==> src/rtl/vec_addsub_unit.sv <==
// Multi-cycle vector add/subtract unit: LANES elements per beat, per-element signed-overflow flags.
// Define VEC_ADDSUB_SAT_EN to honour op_sat (signed saturation); otherwise results always wrap.
module vec_addsub_unit #(
    parameter int WIDTH = 8,
    parameter int LANES = 4,
    parameter int VLEN  = 16
) (
    input  logic                    clk,
    input  logic                    rst_n,
    input  logic                    in_valid,
    output logic                    in_ready,
    input  logic                    op_sub,
    input  logic                    op_sat,
    input  logic [VLEN*WIDTH-1:0]   in_a,
    input  logic [VLEN*WIDTH-1:0]   in_b,
    output logic                    out_valid,
    input  logic                    out_ready,
    output logic [VLEN*WIDTH-1:0]   out_res,
    output logic [VLEN-1:0]         out_ovf
);

    localparam int NBEATS = VLEN / LANES;
    localparam int BEAT_W = (NBEATS > 1) ? $clog2(NBEATS) : 1;

    localparam logic [1:0] IDLE = 2'd0;
    localparam logic [1:0] RUN  = 2'd1;
    localparam logic [1:0] DONE = 2'd2;

    logic [1:0]              state_q, state_d;
    logic [BEAT_W-1:0]       beat_q, beat_d;
    logic [VLEN*WIDTH-1:0]   a_q, a_d;
    logic [VLEN*WIDTH-1:0]   b_q, b_d;
    logic                    sub_q, sub_d;
    logic                    sat_q, sat_d;
    logic [VLEN*WIDTH-1:0]   res_q, res_d;
    logic [VLEN-1:0]         ovf_q, ovf_d;
    logic                    load;
    logic                    satActive;

`ifdef VEC_ADDSUB_SAT_EN
    assign satActive = sat_q;
`else
    assign satActive = 1'b0;
`endif

    // Returns {ovf, result}; each element is independent, no carry crosses lanes.
    function automatic logic [WIDTH:0] laneCalc(
        input logic [WIDTH-1:0] a,
        input logic [WIDTH-1:0] b,
        input logic             sub,
        input logic             sat
    );
        logic [WIDTH-1:0] bEff;
        logic [WIDTH-1:0] sum;
        logic [WIDTH-1:0] r;
        logic             ovf;
        bEff = sub ? ~b : b;
        sum  = a + bEff + {{(WIDTH-1){1'b0}}, sub};
        ovf  = (a[WIDTH-1] == bEff[WIDTH-1]) && (sum[WIDTH-1] != a[WIDTH-1]);
        r    = sum;
        if (sat && ovf) begin
            r = a[WIDTH-1] ? {1'b1, {(WIDTH-1){1'b0}}} : {1'b0, {(WIDTH-1){1'b1}}};
        end
        return {ovf, r};
    endfunction

    assign in_ready  = (state_q == IDLE) || ((state_q == DONE) && out_ready);
    assign load      = in_valid && in_ready;
    assign out_valid = (state_q == DONE);
    assign out_res   = res_q;
    assign out_ovf   = ovf_q;

    always_comb begin
        int idx;
        logic [WIDTH:0] laneOut;
        idx     = 0;
        laneOut = '0;
        state_d = state_q;
        beat_d  = beat_q;
        a_d     = a_q;
        b_d     = b_q;
        sub_d   = sub_q;
        sat_d   = sat_q;
        res_d   = res_q;
        ovf_d   = ovf_q;

        case (state_q)
            IDLE: begin
                if (in_valid) begin
                    state_d = RUN;
                end
            end
            RUN: begin
                for (int l = 0; l < LANES; l++) begin
                    idx     = int'(beat_q) * LANES + l;
                    laneOut = laneCalc(a_q[idx*WIDTH +: WIDTH], b_q[idx*WIDTH +: WIDTH],
                                       sub_q, satActive);
                    res_d[idx*WIDTH +: WIDTH] = laneOut[WIDTH-1:0];
                    ovf_d[idx]                = laneOut[WIDTH];
                end
                if (beat_q == BEAT_W'(NBEATS - 1)) begin
                    state_d = DONE;
                    beat_d  = '0;
                end else begin
                    beat_d = beat_q + 1'b1;
                end
            end
            DONE: begin
                if (out_ready) begin
                    state_d = in_valid ? RUN : IDLE;
                end
            end
            default: state_d = IDLE;
        endcase

        // Back-to-back issue from DONE shares this capture path with IDLE.
        if (load) begin
            a_d    = in_a;
            b_d    = in_b;
            sub_d  = op_sub;
            sat_d  = op_sat;
            beat_d = '0;
        end
    end

    always_ff @(posedge clk or negedge rst_n) begin
        if (!rst_n) begin
            state_q <= IDLE;
            beat_q  <= '0;
            a_q     <= '0;
            b_q     <= '0;
            sub_q   <= 1'b0;
            sat_q   <= 1'b0;
            res_q   <= '0;
            ovf_q   <= '0;
        end else begin
            state_q <= state_d;
            beat_q  <= beat_d;
            a_q     <= a_d;
            b_q     <= b_d;
            sub_q   <= sub_d;
            sat_q   <= sat_d;
            res_q   <= res_d;
            ovf_q   <= ovf_d;
        end
    end

endmodule

==> config.mk <==
export PLATFORM = ihp-sg13g2
export DESIGN_NAME = vec_addsub_unit
export DESIGN_NICKNAME = d
export VERILOG_FILES = /design/src/rtl/vec_addsub_unit.sv
export SDC_FILE = /design/constraint.sdc
export NUM_CORES = 1
export LEC_CHECK = 0
export BUFFER_PORTS_ARGS = -buffer_cell sg13g2_buf_2
export CORE_MARGIN = 25
export CORE_UTILIZATION = 40
export DETAILED_ROUTE_END_ITERATION = 10
export GPL_ROUTABILITY_DRIVEN = 0
export PLACE_DENSITY_LB_ADDON = 0.1
export SYNTH_ARGS = -nofsm -noshare
export SYNTH_HDL_FRONTEND = slang
export SYNTH_SLANG_ARGS = --single-unit
==> constraint.sdc <==
create_clock -name clk -period 2.7 [get_ports clk]
set_input_delay 0.54 -clock clk [delete_from_list [all_inputs] [get_ports clk]]
set_output_delay 0.54 -clock clk [all_outputs]
set_load 0.01 [all_outputs]
## Yosys cells after proc, flatten, opt, wreduce, memory -nomap -nowiden

Cells that the tools add are included.

| storage, ports and cells | value |
|---|---|
| output and inout port bits | 146 |
| bits in registers | 405 |
| bits of input ports | 262 |
| word-level logic and storage cells | 111 |

| cells by class | value |
|---|---|
| $lt $le $gt $ge | 8 |
| equality and inequality tests | 14 |
| shift-type cells | 16 |
| reduce and logical (&&, ||, !) cells | 14 |
| $add $sub $neg | 16 |
| bitwise gates (word level) | 4 |
| multiplexer cells | 32 |

Operator list:

| operator | number |
|---|---|
| $shiftx A128 B9 Y8 | 6 |
| $bwmux W128 | 4 |
| $shift A8 B33 Y128 const A | 4 |
| $shiftx A8 B33 Y128 | 4 |
| $shiftx A128 B8 Y8 | 2 |
| $neg A8 Y33 | 3 |
| $bwmux W16 | 4 |
| $mux W8 | 8 |
| $neg A7 Y33 | 1 |
| $add A8 B1 Y8 | 4 |
| $add A8 B8 Y8 | 4 |
| $not A8 Y8 | 4 |
| $ge A5 B1 Y1 const B | 3 |
| $lt A5 B5 Y1 const B | 3 |
| $demux W1 S4 | 3 |
| $mux W2 | 6 |
| $add A4 B2 Y5 const B | 2 |
| $logic_and A1 B1 Y1 | 10 |
| $pmux W2 S3 | 1 |
| $add A4 B1 Y5 const B | 1 |
| $lt A4 B5 Y1 const B | 1 |
| $mux W1 | 5 |
| $eq A1 B1 Y1 | 4 |
| $eq A2 B2 Y1 const B | 2 |
| other kinds (11) | 15 |

## Longest topological paths before layout

Gate-level depths: netlist of run 1.

| logic depth | value |
|---|---|
| word-level depth | 11 |
| gate-level depth with buffers | 17 |
| mapped depth without buffers | 10 |

## Least setup slack after synthesis of run 1

Ideal clock, no wire load.

| timing path | value |
|---|---|
| path type | reg-to-reg |
| from | register beat_q[1] |
| to | register ovf_q[8] (netlist: out_ovf[8]) |
| stages on the path, launching flop included | 16 |
| path slack | 681 ps |
| data required time | 2572 ps |
| path buffers | 5 |
| clock period less this slack | 2019 ps |
| arrival | 1890 ps |
| setup time | 128 ps |
| cell sequence | dfrbpq_1 > buf_16 > buf_16 > mux4_1 > buf_4 > a21o_1 > a21oi_1 > nor4_1 > nor4_2 > and4_1 > buf_8 > a21o_1 > and3_2 > mux2_1 > buf_2 > o21ai_1 |

| on the way | value |
|---|---|
| word-level cells in the longest chain between the ends | 11 |
| elaborated cells on any way between the ends | 63 |
| those cells by class | add/sub (11); order compare (8); eq/ne (8); shift (8); mux (16); bitwise (4); reduce/logical (8) |

Ends and longest elaborated chain:

| item | line | text |
|---|---|---|
| start, declared | 30 | `logic [BEAT_W-1:0] beat_q, beat_d;` |
| start signal, assigned | 138 | `beat_q <= beat_d;` |
| $add A4 B1 Y5 or $shiftx A128 B8 Y8 (tied branches) | 95, 96 |  |
| $shiftx A128 B9 Y8 or $not A8 Y8 (tied branches) | 96, 57 |  |
| $not A8 Y8 or $mux W8 (tied branches) | 57 | `bEff = sub ? ~b : b;` |
| $mux W8 or $add A8 B8 Y8 (tied branches) | 57, 58 |  |
| $add A8 B8 Y8 or $add A8 B1 Y8 (tied branches) | 58 | `sum = a + bEff + {{(WIDTH-1){1'b0}}, sub};` |
| $add A8 B1 Y8 or $ne A1 B1 Y1 (tied branches) | 58, 59 |  |
| $ne A1 B1 Y1 or $logic_and A1 B1 Y1 (tied branches) | 59 | `ovf = (a[WIDTH-1] == bEff[WIDTH-1]) && (sum[WIDTH-1] != a[WIDTH-1]);` |
| $logic_and A1 B1 Y1 or $bwmux W16 (tied branches) | 59, 99 |  |
| $bwmux W16 (2 in a row) | 99 | `ovf_d[idx] = laneOut[WIDTH];` |
| $bwmux W16 (*) | 99 |  |
| end signal, assigned | 144 | `ovf_q <= ovf_d;` |
| end, declared | 36 | `logic [VLEN-1:0] ovf_q, ovf_d;` |

Mark *: on every way between the ends. The rest lies on a longest branch, timed or not.
A chain may end at the register's enable or synchronous reset.

## Worst setup path in the final report of run 1

| timing path | value |
|---|---|
| from | register beat_q[0] |
| to | register res_q[53] (netlist: out_res[53]) |

| on the way | value |
|---|---|
| word-level cells in the longest chain between the ends | 11 |
| elaborated cells on any way between the ends | 47 |
| those cells by class | add/sub (15); shift (16); mux (12); bitwise (4) |

Ends and longest elaborated chain:

| item | line | text |
|---|---|---|
| $add A4 B1 Y5 or $shiftx A128 B8 Y8 (tied branches) | 95, 96 |  |
| $shiftx A128 B9 Y8 or $not A8 Y8 (tied branches) | 96, 57 |  |
| $not A8 Y8 or $mux W8 (tied branches) | 57 |  |
| $mux W8 or $add A8 B8 Y8 (tied branches) | 57, 58 |  |
| $add A8 B8 Y8 or $add A8 B1 Y8 (tied branches) | 58 |  |
| $add A8 B1 Y8 or $mux W8 (tied branches) | 58, 87 |  |
| $mux W8 or $shiftx A8 B33 Y128 (tied branches) | 87, 98 |  |
| $shiftx A8 B33 Y128 or $bwmux W128 (tied branches) | 98 | `res_d[idx*WIDTH +: WIDTH] = laneOut[WIDTH-1:0];` |
| $bwmux W128 (2 in a row) | 98 |  |
| $bwmux W128 (*) | 98 |  |
| end signal, assigned | 143 | `res_q <= res_d;` |
| end, declared | 35 | `logic [VLEN*WIDTH-1:0] res_q, res_d;` |

Mark *: on every way between the ends. The rest lies on a longest branch, timed or not. The select of a mux whose other input is x is not followed.

==> impl_metrics.tcl, run 1 <==
set metrics [dict create \
    drive_gt1_share_pct 24.01 \
    crit_buf_inv 4 \
    period_needed_ns 2.511 \
    h-tree-depth 3 \
    placementRows 80 \
    crit_arrival_ns 2.67 \
    fanout_violations 0 \
    path_cells "buf_4, buf_1, mux4_1, and2_1, o21ai_1, nand4_1, buf_1, a221oi_1, o21ai_1, and4_1, a21oi_1, xnor2_1, buf_8, o21ai_1" \
    io_pins 408 \
    fin_skew_ns 0.009929 \
    firstDrtPassIters 5 \
    synth_warnings 1 \
    synth_mux_area_share_pct 19.99 \
    synth_xor_area_share_pct 2.591 \
    tap_cells 0 \
    hold_viol_final 0 \
    portBuffers 406 \
    cts_root_buffer "buf_16" \
    drc 0 \
    routedWlPerCell_um 38.16 \
    fp.dieW_um 354.0 \
    synth-seq-cells 405 \
    wl_metal4_um 531 \
    drt-initial-drc-count 618 \
    end_kind "flip-flop" \
    overflow 0 \
    drt-vias-per-instance 6.213 \
    grtUsageTotal_pct 8.851 \
    cp_slowest_stage_delay_ns 0.36 \
    slew_violations 0 \
    cts.sinks 405 \
    path_delay_family "compound AO/OA/AOI/OAI gates" \
    max_cap_violations 0 \
    syn_area_sq_mm 0.03698 \
    grt.metal2_usage_pct 16.03 \
    grt_pass1_wl_mm 125.1 \
    finalNetCount 2545 \
    setup_viol 0 \
    cts_tree "done" \
    syn_avg_cell_area_sq_um 21.27 \
    dp_hpwl_mm 71.75 \
    ctsHoldBuffers 0 \
    antenna_cells 0 \
    synth_ff_type "dfrbpq_1" \
    synth_nets 2000 \
    yosys.area_share.simple_pct 10.28 \
    syn_inst 1738 \
    vias 14210 \
    grt_use_metal4_pct 0 \
    synth.largest_area_cell "dfrbpq_1" \
    crit_path_start_kind "flip-flop" \
    clkLatencyLatePin_ns 0.30 \
    areaGrowthSynthToFinish_pct 18.19 \
    grt_max_degree 9 \
    ys_seq_area_share_pct 53.66 \
    metal3_usage_pct 18.92 \
    grt_pass1_vias 15770 \
    fin_setup_tns_ns 0 \
    place_inst 2207 \
    final_util_pct 47.64 \
    cp_common_cell "o21ai_1" \
    rsz0062_at_grt "false" \
    fin_crit_sh_pct 93.00 \
    dieArea_sq_mm 0.1253 \
    ys_types 40 \
    cts_made_buffers 60 \
    cp_slowest_cell "mux4_1" \
    slew_headroom_pct 84.67 \
    final_antenna_net_count 0 \
    fmax_mhz 398.2 \
    core_area_sq_mm 0.09174 \
    synth_comb_area_leader "multiplexers" \
    cp.required_ns 2.86 \
    path_clk_slew_ns 0.03 \
    crit_fanout 8 \
    synth_compound_area_share_pct 7.472 \
    clk_path_buf_depth 3 \
    busiest_layer "Metal3" \
    status "finished, final reports clean" \
    num-fill-cells 5192 \
    antenna_found_initial 0 \
    dieHeight_um 354.0 \
    crit_type "reg2reg" \
    hold_class "reg2reg" \
    metal2_length_mm 35.09 \
    synth_top_area_share_pct 53.66 \
    drt_wl_total_mm 87.27 \
    start_util_pct 40.31 \
    ys_top_cells_by_area "dfrbpq_1, mux2_1, mux4_1, o21ai_1, nand2_1" \
    instances_no_fill 2287 \
    wl_metal3_mm 51.65 \
    worst_pin_slew_ns 0.3843 \
]
cell type report:
type / count / area, sq um / area share (%)
Sequential cell: 405 / 19840 / 45.40
Timing Repair Buffer: 661 / 5826 / 13.33
Multi-Input combinational cell: 1129 / 14910 / 34.13
Inverter: 26 / 148.8 / 0.3404
Clock buffer: 66 / 2972 / 6.801
state kept, by name (all words and copies together) (netlist names):
register / cells
b_q: 128
out_ovf: 16
sub_q: 1
a_q: 128
state_q: 2
out_res: 128
beat_q: 2
through the flow:
| step | hold slack [ns] | area, sq um | worst slack [ns] |
|---|---|---|---|
| after floorplan | 0.2876 | 36980 | 0.6812 |
| after global routing | 0.2920 | 43700 | 0.006424 |
| after CTS | 0.2833 | 43520 | 0.02924 |
| after global placement | 0.2701 | 40550 | 0.06953 |
| after detailed placement | 0.2755 | 40550 | 0.04743 |
| final | 0.2803 | 43700 | 0.1889 |
path summary, 6_finish.rpt:
kind,from,to,slack [ns],cells past startpoint
worst max-delay path,beat_q[0]$_DFFE_PN0P_,out_res[53]$_DFFE_PN0P_,0.19,14
max in group asynchronous,rst_n,a_q[61]$_DFFE_PN0P_,1.33,5
worst min-delay path,out_res[18]$_DFFE_PN0P_,out_res[18]$_DFFE_PN0P_,0.28,2
min in group asynchronous,rst_n,b_q[103]$_DFFE_PN0P_,0.65,2
worst min register to register,out_res[18]$_DFFE_PN0P_,out_res[18]$_DFFE_PN0P_,0.28,2
worst max register to register,beat_q[0]$_DFFE_PN0P_,out_res[53]$_DFFE_PN0P_,0.19,14
what timing repair did:
| action | CTS | global route |
|---|---|---|
| hold endpoints to repair | 0 | 0 |
| setup endpoints to repair | 0 | 40 |
| gates resized for setup | 0 | 3 |
| setup buffers | 0 | 14 |
metal layers:
metal / vias up / share of wire [%]
Metal1: 7574 / -
Metal2: 6536 / 40
Metal3: 99 / 59
Metal4: 0 / 0.61
Metal5: - / 0
worst reg2reg max path: stages, from the launching register on:
cell,delay [ns]
dfrbpq_1,0.21
buf_4,0.16
buf_1,0.16
mux4_1,0.36
and2_1,0.12
o21ai_1,0.21
nand4_1,0.19
buf_1,0.14
a221oi_1,0.19
o21ai_1,0.14
and4_1,0.13
a21oi_1,0.08
xnor2_1,0.11
buf_8,0.10
o21ai_1,0.08
cell families after synthesis:
group / after synthesis
buffers and inverters: 204
multiplexers: 337
AND/OR/NAND/NOR: 446
XOR/XNOR: 66
AO/OA/AOI/OAI: 280
flip-flops: 405
layout by cell type (no fill, tap or decap), types with 26 or more instances in the layout:
cell type	netlist	final
buf_16	9	65
nor3_1	27	27
nand2b_1	34	34
xnor2_1	56	56
a21oi_1	41	41
o21ai_1	179	179
nand3_1	30	30
buf_1	90	206
and2_1	26	26
mux2_1	273	273
nor2_1	57	57
nand2_1	185	185
mux4_1	64	64
dfrbpq_1	405	405
buf_2	40	436
synth_stat cells, types with 2 or more instances:
master    instances
a21oi_1          41
buf_8             9
a22oi_1          19
dfrbpq_1        405
nor3_2            3
a221oi_1         16
nand3b_1          5
or2_1            15
nand3_1          30
buf_1            90
xnor2_1          56
buf_4            30
a21o_1           19
mux2_1          273
nand2_2           2
nor2_2            7
nor4_1            3
and4_1            2
nor3_1           27
xor2_1           10
inv_1            22
and2_1           26
nand2_1         185
and3_1            7
mux4_1           64
o21ai_1         179
nor2b_1          19
nand2b_1         34
nand4_1          12
buf_16            9
a21oi_2           6
inv_2             4
or3_1             5
nor4_2            3
buf_2            40
nor2_1           57
Power of run 1 is not shown: default switching activity piles up to over one toggle a cycle in this logic, so the estimate is an artifact.
==> inputs of run 2 (changes only) <==
==> constraint.sdc (replaced) <==
create_clock -name clk -period 3.1 [get_ports clk]
set_input_delay 0.62 -clock clk [delete_from_list [all_inputs] [get_ports clk]]
set_output_delay 0.62 -clock clk [all_outputs]
set_load 0.01 [all_outputs]
==> impl_metrics.tcl, run 2 (synthesis gave the netlist of run 1 again) <==
set metrics [dict create \
    num-fill-cells 5193 \
    dieArea_sq_mm 0.1253 \
    metal2_length_mm 35.04 \
    crit_arrival_ns 2.87 \
    antenna_cells 0 \
    final_antenna_net_count 0 \
    portBuffers 406 \
    grt_pass1_vias 15640 \
    post_cts.repair.setup_buffers 0 \
    fin_crit_sh_pct 87.09 \
    ctsHoldBuffers 0 \
    vias 14050 \
    status "finished, final reports clean" \
    max_cap_violations 0 \
    slew_violations 0 \
    fin_setup_tns_ns 0 \
    cts_made_buffers 60 \
    worstHoldPathCells 2 \
    cts_root_buffer "buf_16" \
    fmax_mhz 370.4 \
    period_needed_ns 2.700 \
    clk_path_buf_depth 3 \
    path_clk_slew_ns 0.03 \
    hold_viol_final 0 \
    cts.sinks 405 \
    grt_pass1_wl_mm 124.0 \
    grt_max_degree 9 \
    start_util_pct 40.31 \
    drive_gt1_share_pct 23.47 \
    slew_headroom_pct 82.12 \
    finalNetCount 2520 \
    fanout_violations 0 \
    dieHeight_um 354.0 \
    rrSetupSlack_ns 0.40 \
    hold_class "reg2reg" \
    h-tree-depth 3 \
    r2r_cells 12 \
    grtUsageTotal_pct 8.786 \
    crit_type "reg2reg" \
    drt-vias-per-instance 6.213 \
    tap_cells 0 \
    r2r-end "out_ovf[14]$_DFFE_PN0P_" \
    layout.cells.most_common_list "buf_2, dfrbpq_1, mux2_1" \
    cts_tree "done" \
    rsz0062_at_grt "false" \
    io_pins 408 \
    wl_metal4_um 469 \
    reg2reg_from "beat_q[1]$_DFFE_PN0P_" \
    final_util_pct 47.32 \
    setup_viol 0 \
    clkLatencyLatePin_ns 0.30 \
    placementRows 80 \
    drc 0 \
    fin_area_sq_mm 0.04341 \
    crit_fanout 8 \
    dp_hpwl_mm 71.77 \
    firstDrtPassIters 4 \
    cts_resized 0 \
    dpl_cell_area_sq_mm 0.04044 \
    areaGrowthSynthToFinish_pct 17.41 \
    crit_path_start_kind "flip-flop" \
    routedWlPerCell_um 38.36 \
    fin_skew_ns 0.01005 \
    final_common_cell "buf_2" \
    worst_pin_slew_ns 0.4484 \
    endpoint "out_ovf[14]$_DFFE_PN0P_" \
    drt_wl_total_mm 86.77 \
    core_area_sq_mm 0.09174 \
    startpoint "beat_q[1]$_DFFE_PN0P_" \
    end_kind "flip-flop" \
    antenna_found_initial 1 \
    cp.required_ns 3.27 \
    overflow 0 \
    fp.dieW_um 354.0 \
    wl_metal3_mm 51.26 \
    drt-initial-drc-count 556 \
]
run 2: metal layers:
metal   vias up  global-route usage, %  share of wire [%]
Metal5        -                      0             0.0081
Metal4        2                      0               0.54
Metal3       94                  18.75                 59
Metal2     6430                  15.95                 40
Metal1     7528                      -                  -
run 2: worst max-delay path: stages, from the launching register on:
cell and delay [ns]:
dfrbpq_1 0.40, buf_16 0.17, buf_2 0.10, mux4_1 0.24, and2_1 0.12, o21ai_1 0.20
nand4_1 0.33, a22oi_1 0.25, o21ai_1 0.13, or2_1 0.14, a221oi_1 0.14, nor2b_2 0.25
o21ai_1 0.10
run 2: how the worst min path moves through the flow:
| stage | from | endpoint |
|---|---|---|
| final | out_res[126]$_DFFE_PN0P_ | out_res[126]$_DFFE_PN0P_ |
| after global routing | out_res[18]$_DFFE_PN0P_ | out_res[18]$_DFFE_PN0P_ |
| after CTS | out_res[30]$_DFFE_PN0P_ | out_res[30]$_DFFE_PN0P_ |
| after detailed placement | out_res[30]$_DFFE_PN0P_ | out_res[30]$_DFFE_PN0P_ |
| after global placement | out_res[17]$_DFFE_PN0P_ | out_res[17]$_DFFE_PN0P_ |
| after floorplan | out_ovf[0]$_DFFE_PN0P_ | out_ovf[0]$_DFFE_PN0P_ |
run 2: area by class of cell:
type | count | area (sq um) | area share [%]
Clock buffer | 66 | 2972 | 6.846
Inverter | 26 | 148.8 | 0.3427
Multi-Input combinational cell | 1129 | 14910 | 34.36
Sequential cell | 405 | 19840 | 45.70
Timing Repair Buffer | 636 | 5536 | 12.75
run 2: through the flow:
stage | std cells | setup slack, ns | hold slack, ns
finish | 2262 | 0.4001 | 0.2782
CTS | 2262 | 0.3077 | 0.2822
global placement | 2196 | 0.3063 | 0.2701
floorplan | 1738 | 1.081 | 0.2876
global route | 2262 | 0.1079 | 0.2956
detailed placement | 2196 | 0.3143 | 0.2745
Power of run 2 is left out for the same reason.
==> inputs of run 3 (changes only) <==
--- a/config.mk
+++ b/config.mk
@@ -10,7 +10,6 @@
 export CORE_UTILIZATION = 40
 export DETAILED_ROUTE_END_ITERATION = 10
 export GPL_ROUTABILITY_DRIVEN = 0
-export PLACE_DENSITY_LB_ADDON = 0.1
 export SYNTH_ARGS = -nofsm -noshare
 export SYNTH_HDL_FRONTEND = slang
 export SYNTH_SLANG_ARGS = --single-unit
==> impl_metrics.tcl, run 3 (synthesis gave the netlist of run 1 again) <==
set metrics [dict create \
    status "finished, final reports clean" \
    grtUsageTotal_pct 8.728 \
    firstDrtPassIters 4 \
    cp.required_ns 3.25 \
    hold_class "reg2reg" \
    grt_pass1_vias 15450 \
    tap_cells 0 \
    start_util_pct 40.31 \
    grt_max_degree 9 \
    post_cts.repair.setup_buffers 0 \
    areaGrowthSynthToFinish_pct 16.98 \
    cts_made_buffers 60 \
    vias 14110 \
    cp_common_cell "o21ai_1" \
    fanout_violations 0 \
    io_pins 408 \
    dieArea_sq_mm 0.1253 \
    final_antenna_net_count 0 \
    num-fill-cells 5103 \
    path_cells "buf_2, mux4_1, or2_1, a21oi_1, nor3_2, o21ai_1, a221oi_1, buf_1, o21ai_1, a221oi_1, o21ai_1" \
    fmax_mhz 362.0 \
    worst_pin_slew_ns 0.4850 \
    cts.sinks 405 \
    placementRows 80 \
    hold_viol_final 0 \
    finalNetCount 2510 \
    crit_type "reg2reg" \
    final_common_cell "buf_2" \
    h-tree-depth 3 \
    drt-initial-drc-count 622 \
    multi_input_area_sq_mm 0.01491 \
    path_delay_family "compound AO/OA/AOI/OAI gates" \
    crit_buf_inv 2 \
    path_clk_slew_ns 0.03 \
    core_area_sq_mm 0.09174 \
    antenna_found_initial 0 \
    slew_violations 0 \
    routedWlPerCell_um 38.31 \
    layout.cells.most_common_list "buf_2, dfrbpq_1, mux2_1" \
    drt_wl_total_mm 86.28 \
    fin_skew_ns 0.007264 \
    ctsHoldBuffers 0 \
    antenna_cells 0 \
    metal3_usage_pct 18.46 \
    cts_root_buffer "buf_16" \
    slew_headroom_pct 80.66 \
    overflow 0 \
    dp_hpwl_mm 70.98 \
    grt.metal2_usage_pct 16.04 \
    fp.dieW_um 354.0 \
    crit_path_start_kind "flip-flop" \
    portBuffers 406 \
    drc 0 \
    grt_use_metal4_pct 0.02331 \
    drive_gt1_share_pct 22.91 \
    busiest_layer "Metal3" \
    grt_pass1_wl_mm 124.3 \
    fin_setup_tns_ns 0 \
    clkLatencyLatePin_ns 0.29 \
    cp_slowest_cell "a221oi_1" \
    cp_slowest_stage_delay_ns 0.42 \
    clk_path_buf_depth 3 \
    period_needed_ns 2.762 \
    crit_arrival_ns 2.92 \
    end_kind "flip-flop" \
    crit_fanout 8 \
    cts_resized 0 \
    ff_latch_area_sq_mm 0.01984 \
    fin_crit_sh_pct 89.11 \
    setup_viol 0 \
    rsz0062_at_grt "false" \
    cts_tree "done" \
    dieHeight_um 354.0 \
    drt-vias-per-instance 6.264 \
    max_cap_violations 0 \
]
==> run 3: cell types whose count changed in the layout (fill, tap and decap cells not counted), sizes merged <==
cell	change
buf	-10
==> run 3: path summary, 6_finish.rpt <==
kind / depth (start not counted) / slack, ns / end / start
max: 11 / 0.34 / out_res[30]$_DFFE_PN0P_ / beat_q[0]$_DFFE_PN0P_
min: 2 / 0.28 / out_res[126]$_DFFE_PN0P_ / out_res[126]$_DFFE_PN0P_
max reg2reg: 11 / 0.34 / out_res[30]$_DFFE_PN0P_ / beat_q[0]$_DFFE_PN0P_
min reg2reg: 2 / 0.28 / out_res[126]$_DFFE_PN0P_ / out_res[126]$_DFFE_PN0P_
max in group asynchronous: 5 / 1.56 / a_q[67]$_DFFE_PN0P_ / rst_n
min in group asynchronous: 1 / 0.63 / b_q[12]$_DFFE_PN0P_ / rst_n
==> run 3: cell type report <==
cell class | count | area share (%)
flip-flops and latches | 405 | 45.87
clock buffers | 66 | 6.871
multi-input cells | 1129 | 34.48
inverters | 26 | 0.3440
repair buffers | 626 | 12.44
==> run 3: worst register-to-register path: stages (launching register included) <==
cell	delay [ns]
dfrbpq_1	0.33
buf_2	0.25
mux4_1	0.31
or2_1	0.12
a21oi_1	0.09
nor3_2	0.23
o21ai_1	0.10
a221oi_1	0.34
buf_1	0.22
o21ai_1	0.08
a221oi_1	0.42
o21ai_1	0.15
==> run 3: per-layer routing <==
| metal | vias to the layer above | wire length [um] |
|---|---|---|
| Metal5 | - | 3 |
| Metal4 | 2 | 508 |
| Metal3 | 125 | 50680 |
| Metal2 | 6481 | 35090 |
| Metal1 | 7498 | - |
==> run 3: stage by stage <==
| stage | hold slack, ns | setup WS [ns] | area [sq um] | std cells | utilization, % |
|---|---|---|---|---|---|
| 6_report | 0.2793 | 0.3376 | 43260 | 2252 | 47.15 |
| 5_1_grt | 0.2944 | 0.04345 | 43260 | 2252 | 47.15 |
| 4_1_cts | 0.2823 | 0.3178 | 43260 | 2252 | 47.15 |
| 3_5_place_dp | 0.2745 | 0.3212 | 40280 | 2186 | 43.91 |
| 3_3_place_gp | 0.2711 | 0.3671 | 40280 | 2186 | 43.91 |
| 2_1_floorplan | 0.2876 | 1.081 | 36980 | 1738 | - |
Power of run 3 is left out for the same reason.
